[src/rtl/aipp_guard_pkg.sv]
// Shared types and defaults for the pre-charge guard: FSM state encoding,
// default timing/margin constants and the widened threshold adder.
package aipp_guard_pkg;

  typedef enum logic [2:0] {
    ST_IDLE  = 3'd0,
    ST_BOOST = 3'd1,
    ST_CLAMP = 3'd2,
    ST_FAULT = 3'd3
  } guard_state_e;

  localparam int DEF_NUM_CH       = 4;
  localparam int DEF_V_W          = 16;
  localparam int DEF_CNT_W        = 16;
  localparam int DEF_WDOG_CYCLES  = 5000;
  localparam int DEF_CLAMP_WINDOW = 100;
  localparam int DEF_V_MARGIN     = 50;
  localparam int DEF_BOOST_DELTA  = 200;
  localparam int DEF_STAT_W       = 8;

  // Callers truncate the result to V_W+1 bits, so the sum never wraps for V_W < 32.
  function automatic logic [31:0] thr_add(input logic [31:0] base, input logic [31:0] delta);
    return base + delta;
  endfunction

endpackage

[src/rtl/aipp_guard_channel.sv]
// One rail's watchdog: BOOST/CLAMP/FAULT FSM, shared counter, ramp sampler and sticky faults.
// Clamp-event counter is built only when AIPP_GUARD_STATS_EN is defined.
module aipp_guard_channel
  import aipp_guard_pkg::*;
#(
  parameter int V_W          = DEF_V_W,
  parameter int CNT_W        = DEF_CNT_W,
  parameter int WDOG_CYCLES  = DEF_WDOG_CYCLES,
  parameter int CLAMP_WINDOW = DEF_CLAMP_WINDOW,
  parameter int V_MARGIN     = DEF_V_MARGIN,
  parameter int BOOST_DELTA  = DEF_BOOST_DELTA,
  parameter int STAT_W       = DEF_STAT_W
) (
  input  logic              clk,
  input  logic              rst_n,
  input  logic              trigger,
  input  logic              sof,
  input  logic [V_W-1:0]    v_out,
  input  logic [V_W-1:0]    v_nominal,
  input  logic [V_W-1:0]    v_ovp_limit,
  input  logic              err_clear,
  output logic              clamp_req,
  output guard_state_e      state,
  output logic              viol_clamp,
  output logic              viol_ovp,
  output logic              viol_mono,
  output logic [STAT_W-1:0] stat_clamp_cnt
);

  localparam logic [CNT_W-1:0] WDOG_LAST  = CNT_W'(WDOG_CYCLES - 1);
  localparam logic [CNT_W-1:0] CLAMP_LAST = CNT_W'(CLAMP_WINDOW - 1);

  guard_state_e     state_nxt;
  logic [CNT_W-1:0] cnt, cnt_nxt;
  logic [V_W-1:0]   v_prev;
  logic             boost_d;
  logic [V_W:0]     v_settle, v_boost;
  logic             settled, ovp, clamp_fail, mono_fail, to_clamp;

  assign v_settle   = (V_W+1)'(thr_add(32'(v_nominal), 32'(V_MARGIN)));
  assign v_boost    = (V_W+1)'(thr_add(32'(v_nominal), 32'(BOOST_DELTA)));
  assign settled    = {1'b0, v_out} <= v_settle;
  assign ovp        = v_out > v_ovp_limit;
  assign clamp_fail = (state == ST_CLAMP) && (state_nxt == ST_FAULT);
  assign to_clamp   = (state == ST_BOOST) && (state_nxt == ST_CLAMP);
  // boost_d is low on the first BOOST cycle, so v_prev from IDLE is never judged.
  assign mono_fail  = (state == ST_BOOST) && boost_d &&
                      ({1'b0, v_prev} < v_boost) && (v_out < v_prev);

  always_comb begin
    state_nxt = state;
    cnt_nxt   = cnt + CNT_W'(1);
    case (state)
      ST_IDLE: begin
        cnt_nxt = '0;
        if (trigger && !sof) state_nxt = ST_BOOST;
      end
      ST_BOOST: begin
        // Only sof or expiry leave BOOST; dropping the trigger does not cancel the watchdog.
        if (sof) begin
          state_nxt = ST_IDLE;
          cnt_nxt   = '0;
        end else if (cnt == WDOG_LAST) begin
          state_nxt = ST_CLAMP;
          cnt_nxt   = '0;
        end
      end
      ST_CLAMP: begin
        if (settled) begin
          state_nxt = ST_IDLE;
          cnt_nxt   = '0;
        end else if (cnt == CLAMP_LAST) begin
          state_nxt = ST_FAULT;
          cnt_nxt   = '0;
        end
      end
      ST_FAULT: begin
        cnt_nxt = '0;
        if (err_clear) state_nxt = ST_IDLE;
      end
      default: begin
        state_nxt = ST_IDLE;
        cnt_nxt   = '0;
      end
    endcase
  end

  always_ff @(posedge clk) begin
    if (!rst_n) begin
      state      <= ST_IDLE;
      cnt        <= '0;
      clamp_req  <= 1'b0;
      viol_clamp <= 1'b0;
      viol_ovp   <= 1'b0;
      viol_mono  <= 1'b0;
      v_prev     <= '0;
      boost_d    <= 1'b0;
    end else begin
      state      <= state_nxt;
      cnt        <= cnt_nxt;
      clamp_req  <= (state_nxt == ST_CLAMP) || (state_nxt == ST_FAULT) || ovp;
      // A new violation outranks a clear arriving on the same edge.
      viol_clamp <= clamp_fail | (viol_clamp & ~err_clear);
      viol_ovp   <= ovp        | (viol_ovp   & ~err_clear);
      viol_mono  <= mono_fail  | (viol_mono  & ~err_clear);
      v_prev     <= v_out;
      boost_d    <= (state == ST_BOOST);
    end
  end

`ifdef AIPP_GUARD_STATS_EN
  logic [STAT_W-1:0] stat_q;

  always_ff @(posedge clk) begin
    if (!rst_n) begin
      stat_q <= '0;
    end else if (to_clamp && (stat_q != '1)) begin
      stat_q <= stat_q + STAT_W'(1);
    end
  end

  assign stat_clamp_cnt = stat_q;
`else
  assign stat_clamp_cnt = '0;
`endif

endmodule

[src/rtl/aipp_precharge_guard.sv]
// N-rail pre-charge protocol enforcer: one guard channel per rail plus a registered irq.
// Define AIPP_GUARD_STATS_EN to enable the per-channel clamp-event counters.
module aipp_precharge_guard
  import aipp_guard_pkg::*;
#(
  parameter int NUM_CH       = DEF_NUM_CH,
  parameter int V_W          = DEF_V_W,
  parameter int CNT_W        = DEF_CNT_W,
  parameter int WDOG_CYCLES  = DEF_WDOG_CYCLES,
  parameter int CLAMP_WINDOW = DEF_CLAMP_WINDOW,
  parameter int V_MARGIN     = DEF_V_MARGIN,
  parameter int BOOST_DELTA  = DEF_BOOST_DELTA,
  parameter int STAT_W       = DEF_STAT_W
) (
  input  logic                     clk,
  input  logic                     rst_n,
  input  logic [NUM_CH-1:0]        precharge_trigger,
  input  logic [NUM_CH-1:0]        packet_sof_detected,
  input  logic [NUM_CH*V_W-1:0]    v_out,
  input  logic [V_W-1:0]           v_nominal,
  input  logic [V_W-1:0]           v_ovp_limit,
  input  logic [NUM_CH-1:0]        err_clear,
  output logic [NUM_CH-1:0]        clamp_req,
  output logic [NUM_CH*3-1:0]      ch_state,
  output logic [NUM_CH-1:0]        viol_clamp,
  output logic [NUM_CH-1:0]        viol_ovp,
  output logic [NUM_CH-1:0]        viol_mono,
  output logic                     irq,
  output logic [NUM_CH*STAT_W-1:0] stat_clamp_cnt
);

  for (genvar i = 0; i < NUM_CH; i++) begin : g_ch
    guard_state_e st;

    aipp_guard_channel #(
      .V_W         (V_W),
      .CNT_W       (CNT_W),
      .WDOG_CYCLES (WDOG_CYCLES),
      .CLAMP_WINDOW(CLAMP_WINDOW),
      .V_MARGIN    (V_MARGIN),
      .BOOST_DELTA (BOOST_DELTA),
      .STAT_W      (STAT_W)
    ) u_ch (
      .clk           (clk),
      .rst_n         (rst_n),
      .trigger       (precharge_trigger[i]),
      .sof           (packet_sof_detected[i]),
      .v_out         (v_out[i*V_W +: V_W]),
      .v_nominal     (v_nominal),
      .v_ovp_limit   (v_ovp_limit),
      .err_clear     (err_clear[i]),
      .clamp_req     (clamp_req[i]),
      .state         (st),
      .viol_clamp    (viol_clamp[i]),
      .viol_ovp      (viol_ovp[i]),
      .viol_mono     (viol_mono[i]),
      .stat_clamp_cnt(stat_clamp_cnt[i*STAT_W +: STAT_W])
    );

    assign ch_state[i*3 +: 3] = st;
  end

  // irq trails the sticky bits by one cycle on both set and clear.
  always_ff @(posedge clk) begin
    if (!rst_n) irq <= 1'b0;
    else        irq <= |{viol_clamp, viol_ovp, viol_mono};
  end

endmodule

[config.mk]
export PLATFORM = asap7
export DESIGN_NAME = aipp_precharge_guard
export DESIGN_NICKNAME = d
export VERILOG_FILES = /design/src/rtl/aipp_guard_pkg.sv /design/src/rtl/aipp_guard_channel.sv /design/src/rtl/aipp_precharge_guard.sv
export SDC_FILE = /design/constraint.sdc
export NUM_CORES = 1
export LEC_CHECK = 0
export BUFFER_PORTS_ARGS = -buffer_cell BUFx2_ASAP7_75t_R
export CORE_UTILIZATION = 32
export CORNER = TC
export CTS_BUF_LIST = BUFx2_ASAP7_75t_R
export DETAILED_ROUTE_END_ITERATION = 10
export PLACE_DENSITY = 0.51
export SYNTH_ARGS = -nofsm -noshare
export SYNTH_HDL_FRONTEND = slang
export SYNTH_SLANG_ARGS = --single-unit
export TNS_END_PERCENT = 100
[constraint.sdc]
# times in ps, capacitances in fF
create_clock -name clk -period 860 [get_ports clk]
set_input_delay 43 -clock clk [delete_from_list [all_inputs] [get_ports clk]]
set_output_delay 43 -clock clk [all_outputs]
set_load 1 [all_outputs]
[asap7_excerpts/config.mk]
# From asap7/config.mk (excerpt)
# The design's config.mk overrides what is set with ?=.
export DONT_USE_CELLS          = *x1p*_ASAP7* *xp*_ASAP7*
export DONT_USE_CELLS          += SDF* ICG*
export PLACE_DENSITY ?= 0.60
export MIN_ROUTING_LAYER       ?= M2
export MIN_CLK_ROUTING_LAYER   ?= M4
export MAX_ROUTING_LAYER       ?= M7
[asap7_excerpts/tech.lef]
# From asap7/lef/asap7_tech_1x_201209.lef (excerpt)
LAYER M1
  TYPE ROUTING ;
  DIRECTION VERTICAL ;
  PITCH 0.036 ;
  WIDTH 0.018 ;
END M1
LAYER M2
  TYPE ROUTING ;
  DIRECTION HORIZONTAL ;
  WIDTH 0.018 ;
  PITCH 0.045 0.036 ;
END M2
LAYER M3
  TYPE ROUTING ;
  DIRECTION VERTICAL ;
  PITCH 0.036 ;
  WIDTH 0.018 ;
END M3
LAYER M4
  TYPE ROUTING ;
  DIRECTION HORIZONTAL ;
  PITCH 0.048 ;
  WIDTH 0.024 ;
END M4
LAYER M5
  TYPE ROUTING ;
  DIRECTION VERTICAL ;
  PITCH 0.048 ;
  WIDTH 0.024 ;
END M5
LAYER M6
  TYPE ROUTING ;
  DIRECTION HORIZONTAL ;
  PITCH 0.064 ;
  WIDTH 0.032 ;
END M6
LAYER M7
  TYPE ROUTING ;
  DIRECTION VERTICAL ;
  PITCH 0.064 ;
  WIDTH 0.032 ;
  TYPE ROUTING ;
  DIRECTION VERTICAL ;
END M7
# From asap7/lef/asap7sc7p5t_28_R_1x_220121a.lef (excerpt)
SITE asap7sc7p5t
  CLASS CORE ;
  SIZE 0.054 BY 0.270 ;
END asap7sc7p5t
[asap7_excerpts/setRC.tcl]
# From asap7/setRC.tcl (excerpt)
# Resistance in kohm and capacitance in fF, per um of wire. Final timing uses extracted values instead.
set_layer_rc -layer M2 -resistance 4.62311E-02 -capacitance 1.84542E-01
set_layer_rc -layer M3 -resistance 3.63251E-02 -capacitance 1.53955E-01
set_layer_rc -layer M4 -resistance 2.03083E-02 -capacitance 1.89434E-01
set_layer_rc -layer M5 -resistance 1.93005E-02 -capacitance 1.71593E-01
set_layer_rc -layer M6 -resistance 1.18619E-02 -capacitance 1.76146E-01
set_layer_rc -layer M7 -resistance 1.25311E-02 -capacitance 1.47030E-01
set_wire_rc -signal -resistance 3.23151E-02 -capacitance 1.73323E-01
set_wire_rc -clock -resistance 5.13971E-02 -capacitance 1.44549E-01
[asap7_excerpts/cells.lib]
/* Parts of the Liberty data used for synthesis and timing (excerpt, values as in the source).
   Cells: for some kinds of gate, the type with the most instances after synthesis (run 1). It also
   covers part of the worst setup path after layout (run 1). Delay tables are given for some arcs of
   that path, cut to the rows and columns near its slews and loads. Where several tables fit an
   arc's edges, the slowest sets its delay; tables that set no delay on this path are left out. The
   other tables are samples, cut to their first index points. Units and nominal conditions, the same
   in each file, are given once. Other cells, attributes and tables are omitted. */
/* asap7/lib/NLDM/asap7sc7p5t_AO_RVT_TT_nldm_211120.lib.gz */
library (asap7sc7p5t_AO_RVT_TT_nldm_211120) {
  delay_model : table_lookup;
  capacitive_load_unit (1,ff);
  leakage_power_unit : "1pW";
  time_unit : "1ps";
  voltage_unit : "1V";
  input_threshold_pct_fall : 50;
  input_threshold_pct_rise : 50;
  nom_temperature : 25;
  nom_voltage : 0.7;
  output_threshold_pct_fall : 50;
  output_threshold_pct_rise : 50;
  slew_lower_threshold_pct_fall : 10;
  slew_lower_threshold_pct_rise : 10;
  slew_upper_threshold_pct_fall : 90;
  slew_upper_threshold_pct_rise : 90;
  operating_conditions (PVT_0P7V_25C) {
    process : 1;
    temperature : 25;
    voltage : 0.7;
  }
  lu_table_template (delay_template_7x7_x1) {
    variable_1 : input_net_transition;
    variable_2 : total_output_net_capacitance;
  }
  cell (AO21x1_ASAP7_75t_R) {
    area : 0.08748;
    pin (Y) {
      direction : output;
      function : "(A1 * A2) + (B)";
      timing () {
        related_pin : "A1";
        timing_sense : positive_unate;
        timing_type : combinational;
        cell_rise (delay_template_7x7_x1) {
          index_1 ("20, 40");
          index_2 ("1.44, 2.88, 5.76");
          values ( \
            "23.3056, 29.3142, 40.8346", \
            "26.5691, 32.6803, 44.2963" \
          );
        }
      }
    }
    pin (A1) {
      direction : input;
      capacitance : 0.556025;
      rise_capacitance : 0.556025;
      fall_capacitance : 0.547479;
    }
    pin (A2) {
      direction : input;
      capacitance : 0.57002;
      rise_capacitance : 0.57002;
      fall_capacitance : 0.56961;
    }
    pin (B) {
      direction : input;
      capacitance : 0.570737;
      rise_capacitance : 0.56451;
      fall_capacitance : 0.570737;
    }
  }
}
/* asap7/lib/NLDM/asap7sc7p5t_INVBUF_RVT_TT_nldm_220122.lib.gz */
library (asap7sc7p5t_INVBUF_RVT_TT_nldm_211120) {
  cell (BUFx2_ASAP7_75t_R) {
    area : 0.0729;
    leakage_power () {
      value : 136.426;
    }
    pin (Y) {
      direction : output;
      function : "A";
    }
    pin (A) {
      direction : input;
      capacitance : 0.534279;
      rise_capacitance : 0.534279;
      fall_capacitance : 0.53423;
    }
  }
}
/* asap7/lib/NLDM/asap7sc7p5t_OA_RVT_TT_nldm_211120.lib.gz */
library (asap7sc7p5t_OA_RVT_TT_nldm_211120) {
  lu_table_template (delay_template_7x7_x1) {
    variable_1 : input_net_transition;
    variable_2 : total_output_net_capacitance;
  }
  cell (OA211x2_ASAP7_75t_R) {
    area : 0.11664;
    pin (Y) {
      direction : output;
      function : "(A1 * B * C) + (A2 * B * C)";
      timing () {
        related_pin : "A2";
        timing_sense : positive_unate;
        timing_type : combinational;
        cell_rise (delay_template_7x7_x1) {
          index_1 ("40, 80");
          index_2 ("1.44, 2.88, 5.76");
          values ( \
            "35.6082, 39.7212, 46.6285", \
            "43.3734, 47.622, 54.6366" \
          );
        }
      }
    }
    pin (A1) {
      direction : input;
      capacitance : 0.488092;
      rise_capacitance : 0.483123;
      fall_capacitance : 0.488092;
    }
    pin (A2) {
      direction : input;
      capacitance : 0.516908;
      rise_capacitance : 0.516651;
      fall_capacitance : 0.516908;
    }
    pin (B) {
      direction : input;
      capacitance : 0.393812;
      rise_capacitance : 0.393812;
      fall_capacitance : 0.387549;
    }
    pin (C) {
      direction : input;
      capacitance : 0.404454;
      rise_capacitance : 0.404454;
      fall_capacitance : 0.395856;
    }
  }
}
/* asap7/lib/NLDM/asap7sc7p5t_SEQ_RVT_TT_nldm_220123.lib */
library (asap7sc7p5t_SEQ_RVT_TT_nldm_220123) {
  power_lut_template (passive_power_template_7x1) {
    variable_1 : input_transition_time;
  }
  cell (DFFHQNx1_ASAP7_75t_R) {
    area : 0.2916;
    leakage_power () {
      value : 229.737;
    }
    pin (QN) {
      direction : output;
      function : "IQN";
    }
    pin (CLK) {
      direction : input;
      capacitance : 0.474736;
      rise_capacitance : 0.474467;
      fall_capacitance : 0.474736;
      internal_power () {
        when : "(!D * !QN)";
        fall_power (passive_power_template_7x1) {
          index_1 ("5, 10");
          values ( \
            "0.573837, 0.570405" \
          );
        }
      }
    }
    pin (D) {
      direction : input;
      capacitance : 0.558822;
      rise_capacitance : 0.558822;
      fall_capacitance : 0.555706;
    }
    ff (IQN,IQNN) {
      clocked_on : "CLK";
      next_state : "!D";
    }
  }
}
/* asap7/lib/NLDM/asap7sc7p5t_SIMPLE_RVT_TT_nldm_211120.lib.gz */
library (asap7sc7p5t_SIMPLE_RVT_TT_nldm_211120) {
  lu_table_template (delay_template_7x7_x1) {
    variable_1 : input_net_transition;
    variable_2 : total_output_net_capacitance;
  }
  power_lut_template (power_template_7x7_x1) {
    variable_1 : input_transition_time;
    variable_2 : total_output_net_capacitance;
  }
  cell (AND2x2_ASAP7_75t_R) {
    area : 0.08748;
    leakage_power () {
      value : 149.786;
    }
    pin (Y) {
      direction : output;
      function : "(A * B)";
      internal_power () {
        related_pin : "B";
        rise_power (power_template_7x7_x1) {
          index_1 ("5, 10");
          index_2 ("1.44, 2.88, 5.76");
          values ( \
            "0.175097, 0.183024, 0.191141", \
            "0.171715, 0.179555, 0.187858" \
          );
        }
      }
    }
    pin (A) {
      direction : input;
      capacitance : 0.483326;
      rise_capacitance : 0.483326;
      fall_capacitance : 0.470103;
    }
    pin (B) {
      direction : input;
      capacitance : 0.526322;
      rise_capacitance : 0.526025;
      fall_capacitance : 0.526322;
    }
  }
  cell (AND2x4_ASAP7_75t_R) {
    area : 0.1458;
    pin (Y) {
      direction : output;
      function : "(A * B)";
      timing () {
        related_pin : "B";
        timing_sense : positive_unate;
        timing_type : combinational;
        cell_fall (delay_template_7x7_x1) {
          index_1 ("10, 20, 40");
          index_2 ("2.88, 5.76, 11.52");
          values ( \
            "19.9531, 23.0185, 28.2811", \
            "23.5853, 26.6441, 31.7598", \
            "29.9107, 33.0329, 38.357" \
          );
        }
      }
    }
    pin (A) {
      direction : input;
      capacitance : 1.02282;
      rise_capacitance : 1.02282;
      fall_capacitance : 1.00014;
    }
    pin (B) {
      direction : input;
      capacitance : 0.986417;
      rise_capacitance : 0.98545;
      fall_capacitance : 0.986417;
    }
  }
  cell (OR4x1_ASAP7_75t_R) {
    area : 0.10206;
    pin (Y) {
      direction : output;
      function : "(A) + (B) + (C) + (D)";
      timing () {
        related_pin : "D";
        timing_sense : positive_unate;
        timing_type : combinational;
        cell_fall (delay_template_7x7_x1) {
          index_1 ("80, 160");
          index_2 ("2.88, 5.76");
          values ( \
            "58.8766, 70.0989", \
            "66.3184, 77.8726" \
          );
        }
      }
    }
    pin (A) {
      direction : input;
      capacitance : 0.596175;
      rise_capacitance : 0.596175;
      fall_capacitance : 0.592498;
    }
    pin (B) {
      direction : input;
      capacitance : 0.551855;
      rise_capacitance : 0.541074;
      fall_capacitance : 0.551855;
    }
    pin (C) {
      direction : input;
      capacitance : 0.547777;
      rise_capacitance : 0.537029;
      fall_capacitance : 0.547777;
    }
    pin (D) {
      direction : input;
      capacitance : 0.567232;
      rise_capacitance : 0.554792;
      fall_capacitance : 0.567232;
    }
  }
  cell (XOR2x2_ASAP7_75t_R) {
    area : 0.16038;
    pin (Y) {
      direction : output;
      function : "(A * !B) + (!A * B)";
      timing () {
        related_pin : "B";
        timing_sense : negative_unate;
        timing_type : combinational;
        when : "A";
        cell_rise (delay_template_7x7_x1) {
          index_1 ("20, 40");
          index_2 ("1.44, 2.88");
          values ( \
            "37.7394, 41.5295", \
            "43.6157, 47.4716" \
          );
        }
      }
    }
    pin (A) {
      direction : input;
      capacitance : 0.920837;
      rise_capacitance : 0.839147;
      fall_capacitance : 0.920837;
    }
    pin (B) {
      direction : input;
      capacitance : 0.972031;
      rise_capacitance : 0.972031;
      fall_capacitance : 0.964337;
    }
  }
}
== Use of the excerpt's cells after synthesis (run 1) ==
{| class="wikitable"
|+ Instances and area
! cell type !! number !! total area (µm²)
|-
| DFFHQNx1 || 157 || 45.781
|-
| BUFx2 || 144 || 10.498
|-
| AND2x2 || 136 || 11.897
|-
| OA211x2 || 84 || 9.798
|-
| XOR2x2 || 82 || 13.151
|-
| AO21x1 || 63 || 5.511
|-
| OR4x1 || 38 || 3.878
|-
| AND2x4 || 2 || 0.292
|-
| other types (39) || 943 || 101.287
|-
| all cells || 1,649 || 202.093
|}

== Worst setup path after layout (run 1), arc by arc ==
Loads are pin plus wire capacitance. Wire resistance can move a delay away from a plain table lookup.

* Kind: input-to-reg
* Input arrival: 43.0 ps

{| class="wikitable"
|+ Arcs
! cell type !! pins !! edges !! wire delay to the input (ps) !! input transition (ps) !! load capacitance (fF) !! arc delay (ps)
|-
| BUFx2 || A -> Y || rise -> rise || 0.0 || 0.1 || 24.21 || 56.1
|-
| AND4x1 || B -> Y || rise -> rise || 12.3 || 124.9 || 16.05 || 109.8
|-
| OAI21x1 || A1 -> Y || rise -> fall || 6.2 || 157.7 || 10.93 || 66.3
|-
| OR4x1 || D -> Y || fall -> fall || 5.0 || 98.8 || 3.76 || 63.9
|-
| AND2x4 || B -> Y || fall -> fall || 0.3 || 37.1 || 8.35 || 34.1
|-
| XOR2x2 || B -> Y || fall -> rise || 0.9 || 20.4 || 1.14 || 37.0
|-
| AND3x1 || B -> Y || rise -> rise || 0.1 || 11.7 || 2.47 || 32.6
|-
| AO21x1 || A1 -> Y || rise -> rise || 0.5 || 28.1 || 2.21 || 27.8
|-
| AND4x2 || B -> Y || rise -> rise || 0.2 || 24.3 || 11.63 || 63.2
|-
| OA211x2 || A2 -> Y || rise -> rise || 2.9 || 63.9 || 0.59 || 37.8
|}

* Arrival: 600.1 ps
* Required time: 942.0 ps
* Slack: 341.9 ps

==> impl_metrics.toml, run 1 <==
[routing]
routed_wl_um = 5860
routed.top_layer = "M6"
firstDrtPassIters = 6
ant_nets = 0
drc = 0
drt_iter0_drc = 530
vias = 16758
avgViaCountPerCell = 8.02
wl_per_cell_um = 2.80
wl_m2_um = 2340
m4_length_um = 517
wl_m3_um = 2840

[worst_setup_path]
critPathMaxStageDelay_ps = 110
cp_top_family = "simple AND/OR/NAND/NOR gates"
cp_max_fo = 27
path_cells = "BUFx2 -> AND4x1 -> OAI21x1 -> OR4x1 -> AND2x4 -> XOR2x2 -> AND3x1 -> AO21x1 -> AND4x2 -> OA211x2"
r2r_cells = 9
rr_endpoint = "g_ch[1].u_ch.cnt[15]"
r2r_slack_ps = 424
cp_num_buf_inv = 1
path_class = "input pin to flop"
worst_ep_required_time_ps = 942
critPathCaptureType = "flop"
cp-start-kind = "input pin"
r2r_start = "g_ch[1].u_ch.cnt[0]"
critPathArrivalTime_ps = 600
slowest_stage = "AND4x1"

[synth]
yosysMostFrequentCell = "DFFHQNx1"
seq_area_frac_synth = 0.227
syn_inst = 1649
synthTopCellsByArea = "DFFHQNx1 (23%), XOR2x2 (6.5%), AND2x2 (5.9%), BUFx2 (5.2%), XNOR2x2 (5.2%)"
synth_ff_type = "DFFHQNx1"
synth_commonest_cells = "DFFHQNx1 (157), BUFx2 (144), AND2x2 (136), INVx1 (136), OA211x2 (84)"
netlist-cell-type-count = 47
ys_warn_count = 1
async_flop_share = 0
syn_area_per_cell_um2 = 0.123
yosysTopAreaCell = "DFFHQNx1"
yosysTopAreaCellShare = 0.227
synth_area_um2 = 202
synth-seq-cells = 157

[layout]
drive_gt1_frac = 0.514
nets = 2003
fin_cells = 2090
antenna_cells = 0
num-fill-cells = 3111
areaGrowthSynthToFinish_pct = 11.5
fin_util = 0.362

[power_and_ir_drop]
vdd_drop_max_mv = 0.699
fin_total_pwr_w = 0.000537
power_density_mw_per_mm2 = 2380
p_leak_nw = 186

[sta]
post-route-period-util = 0.602
fin_crit_ps = 518
hold_viol_final = 0
setup_tns_ps = 0
clock-skew-final_ps = 10.1
slew_viol_final = 0
worstMarginPinSlew_ps = 167
slew_headroom = 0.477
max_freq_ghz = 1.93
setup_violations = 0
fin_ws_ps = 342
grt_setup_unrepaired = "false"

[global_routing]
grt_max_degree = 58
gr-total-overflow = 0
globalRouteTotalUtil = 0.0941
grt_pass1_wl_um = 8530
grt_pass1_vias = 14782

[clocking]
cts_buffer_depth = 2
cts_root_buf = "BUFx2"
htreeDepth = 4
clk_latency_ps = 102
cts_setup_buffers = 0
ctsResizeCount = 0
cts_buffers = 17
clk_pin_slew_ps = 46
cts_tree = "done"
cts_sinks = 157
cts_hold_buf = 196

[hold_path]
min_path_cells = 6
min_from = "packet_sof_detected[2]"
hold_end = "g_ch[2].u_ch.state[1]"
holdCritPathClass = "input pin to flop"

[placement]
hpwlAfterDp_um = 4430
numPlacedInstances = 1840
post-place-ws_ps = 248
gp_congestion = 0.616
port_buffers = 134

[run]
max_cap_viol_count = 0

[floorplanning]
num_io_pins = 171
die_area_um2 = 736
start_util = 0.325
die_width_um = 27.1
die_h_um = 27.1
rows = 92
core_um2 = 622

[outcome]
status = "finished clean"
-- metrics by stage --
| stage | instance area [µm²] | hold slack (ps) |
|---|---|---|
| floorplan | 204 | 48.4 |
| global placement | 206 | 70.0 |
| detailed placement | 206 | 69.1 |
| CTS | 224 | 0.0417 |
| global route | 225 | 0.00719 |
| finish | 225 | 15.7 |
-- layout make-up --
| cell class | count | area (µm²) | area share |
|---|---|---|---|
| flip-flops and latches | 157 | 45.8 | 0.203 |
| inverters | 136 | 5.95 | 0.0264 |
| multi-input cells | 1192 | 138 | 0.612 |
| tie cells | 36 | 1.57 | 0.00699 |
| repair buffers | 353 | 25.7 | 0.114 |
| well taps | 184 | 5.37 | 0.0238 |
| clock buffers | 18 | 1.31 | 0.00582 |
| clock inverters | 14 | 1.76 | 0.00783 |
-- registers in the layout, summed over array words and instances, names as in the netlist --
name	cells
g_ch.u_ch.boost_d	4
g_ch.u_ch.clamp_req	4
g_ch.u_ch.cnt	64
g_ch.u_ch.state	8
g_ch.u_ch.v_prev	64
g_ch.u_ch.viol_clamp	4
g_ch.u_ch.viol_mono	4
g_ch.u_ch.viol_ovp	4
irq	1
-- metal layers --
metal  GRT usage  up-vias
M1             -     6395
M2         0.214     9340
M3         0.189      889
M4        0.0322      131
M5        0.0231        3
M6             0        0
M7             0        -
-- how the worst max path moves through the flow --
stage / from / to / depth (start not counted) / slack (ps)
6_report: v_nominal[1] / g_ch[2].u_ch.cnt[12] / 10 / 342
5_1_grt: v_nominal[1] / g_ch[2].u_ch.cnt[12] / 10 / 339
4_1_cts: v_nominal[1] / g_ch[2].u_ch.cnt[12] / 10 / 362
3_5_place_dp: v_nominal[1] / g_ch[2].u_ch.cnt[6] / 10 / 248
3_3_place_gp: v_nominal[1] / g_ch[2].u_ch.cnt[12] / 10 / 254
2_1_floorplan: v_nominal[1] / g_ch[0].u_ch.cnt[10] / 12 / 431
-- cell families (layout without fill, tap and decap cells) --
group / after synthesis / in the layout / share of synthesized area
compound gates: 469 / 469 / 0.289
flops: 157 / 157 / 0.227
other cells: 1 / 36 / 0.000216
buf+inv: 299 / 521 / 0.0915
simple gates: 530 / 530 / 0.246
xor+xnor: 149 / 149 / 0.118
fa+ha+maj: 44 / 44 / 0.0286
-- power breakdown --
group,internal [W],leakage [nW],switching [W],total [W]
registers,0.000219,35.0,0.00000659,0.000225
clock network,0.0000307,2.87,0.0000918,0.000123
logic,0.0000971,148,0.0000915,0.000189
-- tightest hold or removal path, cell delays in order --
cell     delay, ps
BUFx2           14
BUFx2           17
BUFx2           17
OR3x1           14
OA21x2          22
AOI21x1          9
-- layout by cell type (no fill, tap or decap), drive strengths merged, types with 45 or more instances in the layout --
| cell | n |
|---|---|
| OA211 | 84 |
| AND3 | 58 |
| AND2 | 138 |
| XNOR2 | 65 |
| AO21 | 63 |
| INV | 148 |
| BUF | 371 |
| OAI21 | 47 |
| AO22 | 51 |
| OR3 | 65 |
| DFFHQN | 157 |
| OR2 | 45 |
| OA21 | 74 |
| NAND2 | 59 |
| XOR2 | 84 |
Power figures use the tool's default switching activity.
==> run 2, diff against run 1 <==
clock period = 533 ps   (was 860 ps; I/O delays follow)
==> run 2 against run 1 <==
- non-clock buffer count grew 100
- worst setup slack lost 250 ps
- combinational power increased by 68%
- design area rose by 3.3%
- critical path type is now flop to flop
- largest cell class unchanged
- largest power group unchanged
- highest routed layer is now M5
==> impl_metrics.toml, run 2 (same netlist as run 1, synthesis figures left out) <==
[clocking]
cts_root_buf = "BUFx2"
cts_buffers = 17
clk_latency_ps = 104
ctsResizeCount = 0
cts_sinks = 157
cts_tree = "done"
cts_buffer_depth = 2
htreeDepth = 4
clk_pin_slew_ps = 46

[layout]
largest_registers = "g_ch.u_ch.cnt: 64 flops, g_ch.u_ch.v_prev: 64 flops, g_ch.u_ch.state: 8 flops"
layout_common_cells = "BUFx2 (459), DFFHQNx1 (157), INVx1 (136), AND2x2 (136), OA211x2 (84)"
fin_util = 0.374
antenna_cells = 0
stdcell_area_um2 = 233
final_common_cell = "BUFx2"
nets = 2103
areaGrowthSynthToFinish_pct = 15.2
drive_gt1_frac = 0.538
num-fill-cells = 3123

[power_and_ir_drop]
switching_power_w = 0.000314
internal_power_w = 0.000568
switching_share = 0.356
power_density_mw_per_mm2 = 3790
clockPowerShare = 0.228
seqPwrFrac = 0.413
vdd_drop_max_mv = 1.17
p_leak_nw = 195
pwr-share-comb = 0.359

[routing]
avgViaCountPerCell = 7.89
drc = 0
drt_iter0_drc = 458
ant_nets = 0
routed_wl_um = 5950
wl_per_cell_um = 2.72
firstDrtPassIters = 4
vias = 17271

[sta]
clock-skew-final_ps = 10.9
max_freq_ghz = 2.27
worstMarginPinSlew_ps = 241
setup_violations = 0
slew_viol_final = 0
fin_crit_ps = 441
slew_headroom = 0.246
grt_setup_unrepaired = "false"
setup_tns_ps = 0
post-route-period-util = 0.827
hold_viol_final = 0

[run]
max_cap_viol_count = 0

[placement]
placed_area_um2 = 207
gp_congestion = 0.612
hpwlAfterDp_um = 4420
port_buffers = 134

[worst_setup_path]
worst_ep_required_time_ps = 624
path_class = "flop to flop"
critPathCaptureType = "flop"
cp_max_fo = 5
cp-start-kind = "flop"
critPathArrivalTime_ps = 531

[floorplanning]
rows = 92
die_area_um2 = 736
die_h_um = 27.1
core_um2 = 622
die_width_um = 27.1
num_io_pins = 171
start_util = 0.325

[global_routing]
gr-total-overflow = 0
globalRouteTotalUtil = 0.0958
grt_pass1_wl_um = 8720
grt_max_degree = 84
grt_pass1_vias = 15333

[outcome]
status = "finished clean"

[hold_path]
holdCritPathClass = "input pin to flop"
run 2: cell types whose count changed in the layout (fill, tap and decap cells not counted), sizes merged:
cell / change
BUF: +99
run 2: timing repair:
action,4_1_cts,5_1_grt
hold buffers,293,15
setup buffers,0,0
hold endpoints to repair,124,16
run 2: metrics by stage:
stage	std cells	hold WS (ps)	total power [W]	setup slack, ps
finish	2189	15.2	0.000882	92.3
global route	2189	0.229	0.000913	85.9
CTS	2174	0.0397	0.000884	94.1
detailed placement	1850	58.5	0.000655	47.5
global placement	1850	58.4	0.000654	52.0
floorplan	1684	32.0	0.000614	117
run 2: layout make-up:
type / instances / area (µm²) / area share
multi-input cells: 1192 / 138 / 0.592
flip-flops and latches: 157 / 45.8 / 0.197
repair buffers: 453 / 33.2 / 0.143
inverters: 136 / 5.95 / 0.0256
well taps: 184 / 5.37 / 0.0231
clock inverters: 14 / 1.82 / 0.00783
tie cells: 36 / 1.57 / 0.00677
clock buffers: 17 / 1.24 / 0.00532
run 2: worst max-delay path: stages, from the launching register on:
cell      delay [ps]
DFFHQNx1          78
OR4x1             50
OR2x2             31
OR3x1             41
OR3x1             45
OR3x1             44
OR3x1             44
OR3x1             39
XOR2x2            36
OA21x2            21
run 2: final timing paths:
kind / start / end / slack [ps] / depth (start not counted)
setup / recovery: g_ch[0].u_ch.cnt[1] / g_ch[0].u_ch.cnt[15] / 92 / 9
hold / removal: v_out[14] / g_ch[0].u_ch.v_prev[14] / 15 / 5
setup reg to reg: g_ch[0].u_ch.cnt[1] / g_ch[0].u_ch.cnt[15] / 92 / 9
hold reg to reg: g_ch[1].u_ch.state[1] / g_ch[1].u_ch.boost_d / 72 / 1
run 2: power by group through the flow:
stage | sequential [W] | combinational, W | clock, W
6_report | 0.000364 | 0.000317 | 0.000201
5_1_grt | 0.000365 | 0.000330 | 0.000218
4_1_cts | 0.000364 | 0.000313 | 0.000207
3_5_place_dp | 0.000379 | 0.000276 | 0
3_3_place_gp | 0.000379 | 0.000275 | 0
2_1_floorplan | 0.000377 | 0.000237 | 0
run 2: layer usage:
metal	wire length [µm]	global-route usage	up-vias
M1	-	-	6593
M2	2410	0.222	9605
M3	2920	0.195	936
M4	456	0.0220	137
M5	161	0.0256	0
M6	0	0	0
M7	0	0	-
==> run 3, diff against run 2 <==
PLACE_DENSITY = 0.52   (was 0.51)
clock period = 365 ps   (was 533 ps; I/O delays follow)
==> run 3 against run 2 <==
- the flow now finishes with violations (negative setup slack)
- highest routed layer is now M7
- sequential share of layout area down 1.7 points
- clock power up 70%
- cell count up 11%
- via count up 6.4%
- non-clock buffer count up 232
- wire length up 4.6%
- critical path type unchanged
- global-route usage up 0.49 points
- critical path depth unchanged
- power up 58%
- clock skew up 0.60 ps
==> impl_metrics.toml, run 3 (same netlist as run 1, synthesis figures left out) <==
[clocking]
cts_buffer_depth = 2
htreeDepth = 4
clk_pin_slew_ps = 53
cts_buffers = 17
cts_root_buf = "BUFx2"
cts_sinks = 157
clk_latency_ps = 107
ctsResizeCount = 0
cts_tree = "done"

[global_routing]
globalRouteTotalUtil = 0.101
grt_pass1_vias = 16725
grt_pass1_wl_um = 9240
grt_max_degree = 71
gr-total-overflow = 0

[placement]
port_buffers = 134
gp_congestion = 0.620
hpwlAfterDp_um = 4740

[worst_setup_path]
crit_top_cell = "OR3x1"
r2r_start = "g_ch[1].u_ch.cnt[4]"
path_class = "flop to flop"
critPathArrivalTime_ps = 467
cp-start-kind = "flop"
rr_endpoint = "g_ch[1].u_ch.cnt[15]"
r2r_slack_ps = -9
critPathCaptureType = "flop"
slowest_stage = "DFFHQNx1"
critPathMaxStageDelay_ps = 64
path_cells = "OR5x1 -> OR3x1 -> OR2x2 -> OR3x1 -> OR2x2 -> OR3x1 -> OR3x1 -> XOR2x2 -> OA211x2"
cp_max_fo = 2
worst_ep_required_time_ps = 458
r2r_cells = 9

[sta]
worstMarginPinSlew_ps = 146
setup_tns_ps = -14.8
setup_violations = 2
post-route-period-util = 1.03
fin_ws_ps = -9.36
grt_setup_unrepaired = "true"
slew_viol_final = 0
clock-skew-final_ps = 11.5
max_freq_ghz = 2.67
hold_viol_final = 0
fin_crit_ps = 374
slew_headroom = 0.545

[hold_path]
hold_end = "g_ch[3].u_ch.v_prev[14]"
holdCritPathClass = "input pin to flop"
min_path_cells = 6
min_from = "v_out[62]"

[routing]
wl_m3_um = 3020
vias = 18382
ant_nets = 0
wl_per_cell_um = 2.57
routed_wl_um = 6230
drc = 0
wl_m2_um = 2480
firstDrtPassIters = 4
avgViaCountPerCell = 7.59
drt_iter0_drc = 463
m4_length_um = 530

[floorplanning]
rows = 92
core_um2 = 622
die_h_um = 27.1
die_width_um = 27.1
die_area_um2 = 736
start_util = 0.325
num_io_pins = 171

[layout]
final_common_cell = "BUFx2"
antenna_cells = 0
drive_gt1_frac = 0.589
largest_registers = "g_ch.u_ch.cnt: 64 flops, g_ch.u_ch.v_prev: 64 flops, g_ch.u_ch.state: 8 flops"
areaGrowthSynthToFinish_pct = 26.2
nets = 2335
layout_common_cells = "BUFx2 (504), BUFx3 (185), DFFHQNx1 (157)"

[outcome]
violations = "negative setup slack"
status = "complete, but fails checks"

[power_and_ir_drop]
vdd_drop_max_mv = 1.65
power_density_mw_per_mm2 = 5450
fin_total_pwr_w = 0.00139
p_leak_nw = 226

[run]
max_cap_viol_count = 0
==> run 3: changes by cell type in the layout (fill, tap and decap cells not counted), moves of 2 or more <==
cell,change
BUFx3,+175
CKINVDCx10,+4
BUFx6f,+11
INVx3,-2
BUFx2,+45
CKINVDCx5p33,+2
==> run 3: worst max-delay path by stage <==
stage	from	end	slack [ps]	cells past startpoint
after detailed placement	v_nominal[1]	g_ch[1].u_ch.cnt[7]	-75	11
final	g_ch[1].u_ch.cnt[4]	g_ch[1].u_ch.cnt[15]	-9	9
after CTS	g_ch[1].u_ch.cnt[0]	g_ch[1].u_ch.cnt[15]	-5	9
after floorplan	g_ch[0].u_ch.cnt[0]	g_ch[0].u_ch.cnt[15]	-48	9
after global placement	v_nominal[1]	g_ch[1].u_ch.cnt[5]	-73	11
after global routing	g_ch[2].u_ch.cnt[0]	g_ch[2].u_ch.cnt[15]	-13	9
==> run 3: final cells by class <==
class | instances | area, µm²
clock buffers | 17 | 1.24
clock inverters | 15 | 3.31
fillers | 3169 | 367
inverters | 136 | 5.96
multi-input cells | 1192 | 138
flip-flops and latches | 157 | 45.8
well taps | 184 | 5.37
tie cells | 36 | 1.57
repair buffers | 685 | 53.6
==> run 3: critical path: cells and delay by family, from the launching register on <==
| kind | cells | cell delay, ps |
|---|---|---|
| simple gates | 7 | 238 |
| flops | 1 | 64 |
| xor+xnor | 1 | 35 |
| compound gates | 1 | 25 |
==> run 3: per-stage QoR <==
stage | instances | hold WS, ps | cell area (µm²) | util | worst slack, ps
after floorplan | 1684 | 23.6 | 205 | - | -48.3
after global placement | 2031 | 48.5 | 224 | 0.360 | -72.9
after detailed placement | 2031 | 48.0 | 224 | 0.360 | -74.7
after CTS | 2408 | 0.390 | 254 | 0.408 | -4.70
after global routing | 2422 | 0.318 | 255 | 0.410 | -13.1
final | 2422 | 14.4 | 255 | 0.410 | -9.36
==> run 3: timing repair <==
action / CTS / global route
pin swaps: 9 / 6
setup buffers: 3 / 3
setup endpoints to repair: 4 / 7
hold buffers: 342 / 11
hold endpoints to repair: 157 / 11
==> run 3: layer usage <==
| layer | track usage | share of wire | vias up |
|---|---|---|---|
| M1 | - | - | 7056 |
| M6 | 0 | 0 | 2 |
| M7 | 0.00106 | 0.0013 | - |
| M5 | 0.0259 | 0.030 | 2 |
| M3 | 0.205 | 0.49 | 1050 |
| M4 | 0.0263 | 0.085 | 142 |
| M2 | 0.231 | 0.40 | 10130 |
==> run 3: power by group <==
| group | internal, W | switching [W] |
|---|---|---|
| logic | 0.000283 | 0.000234 |
| clock network | 0.0000857 | 0.000257 |
| registers | 0.000516 | 0.0000153 |
| total | 0.000885 | 0.000506 |
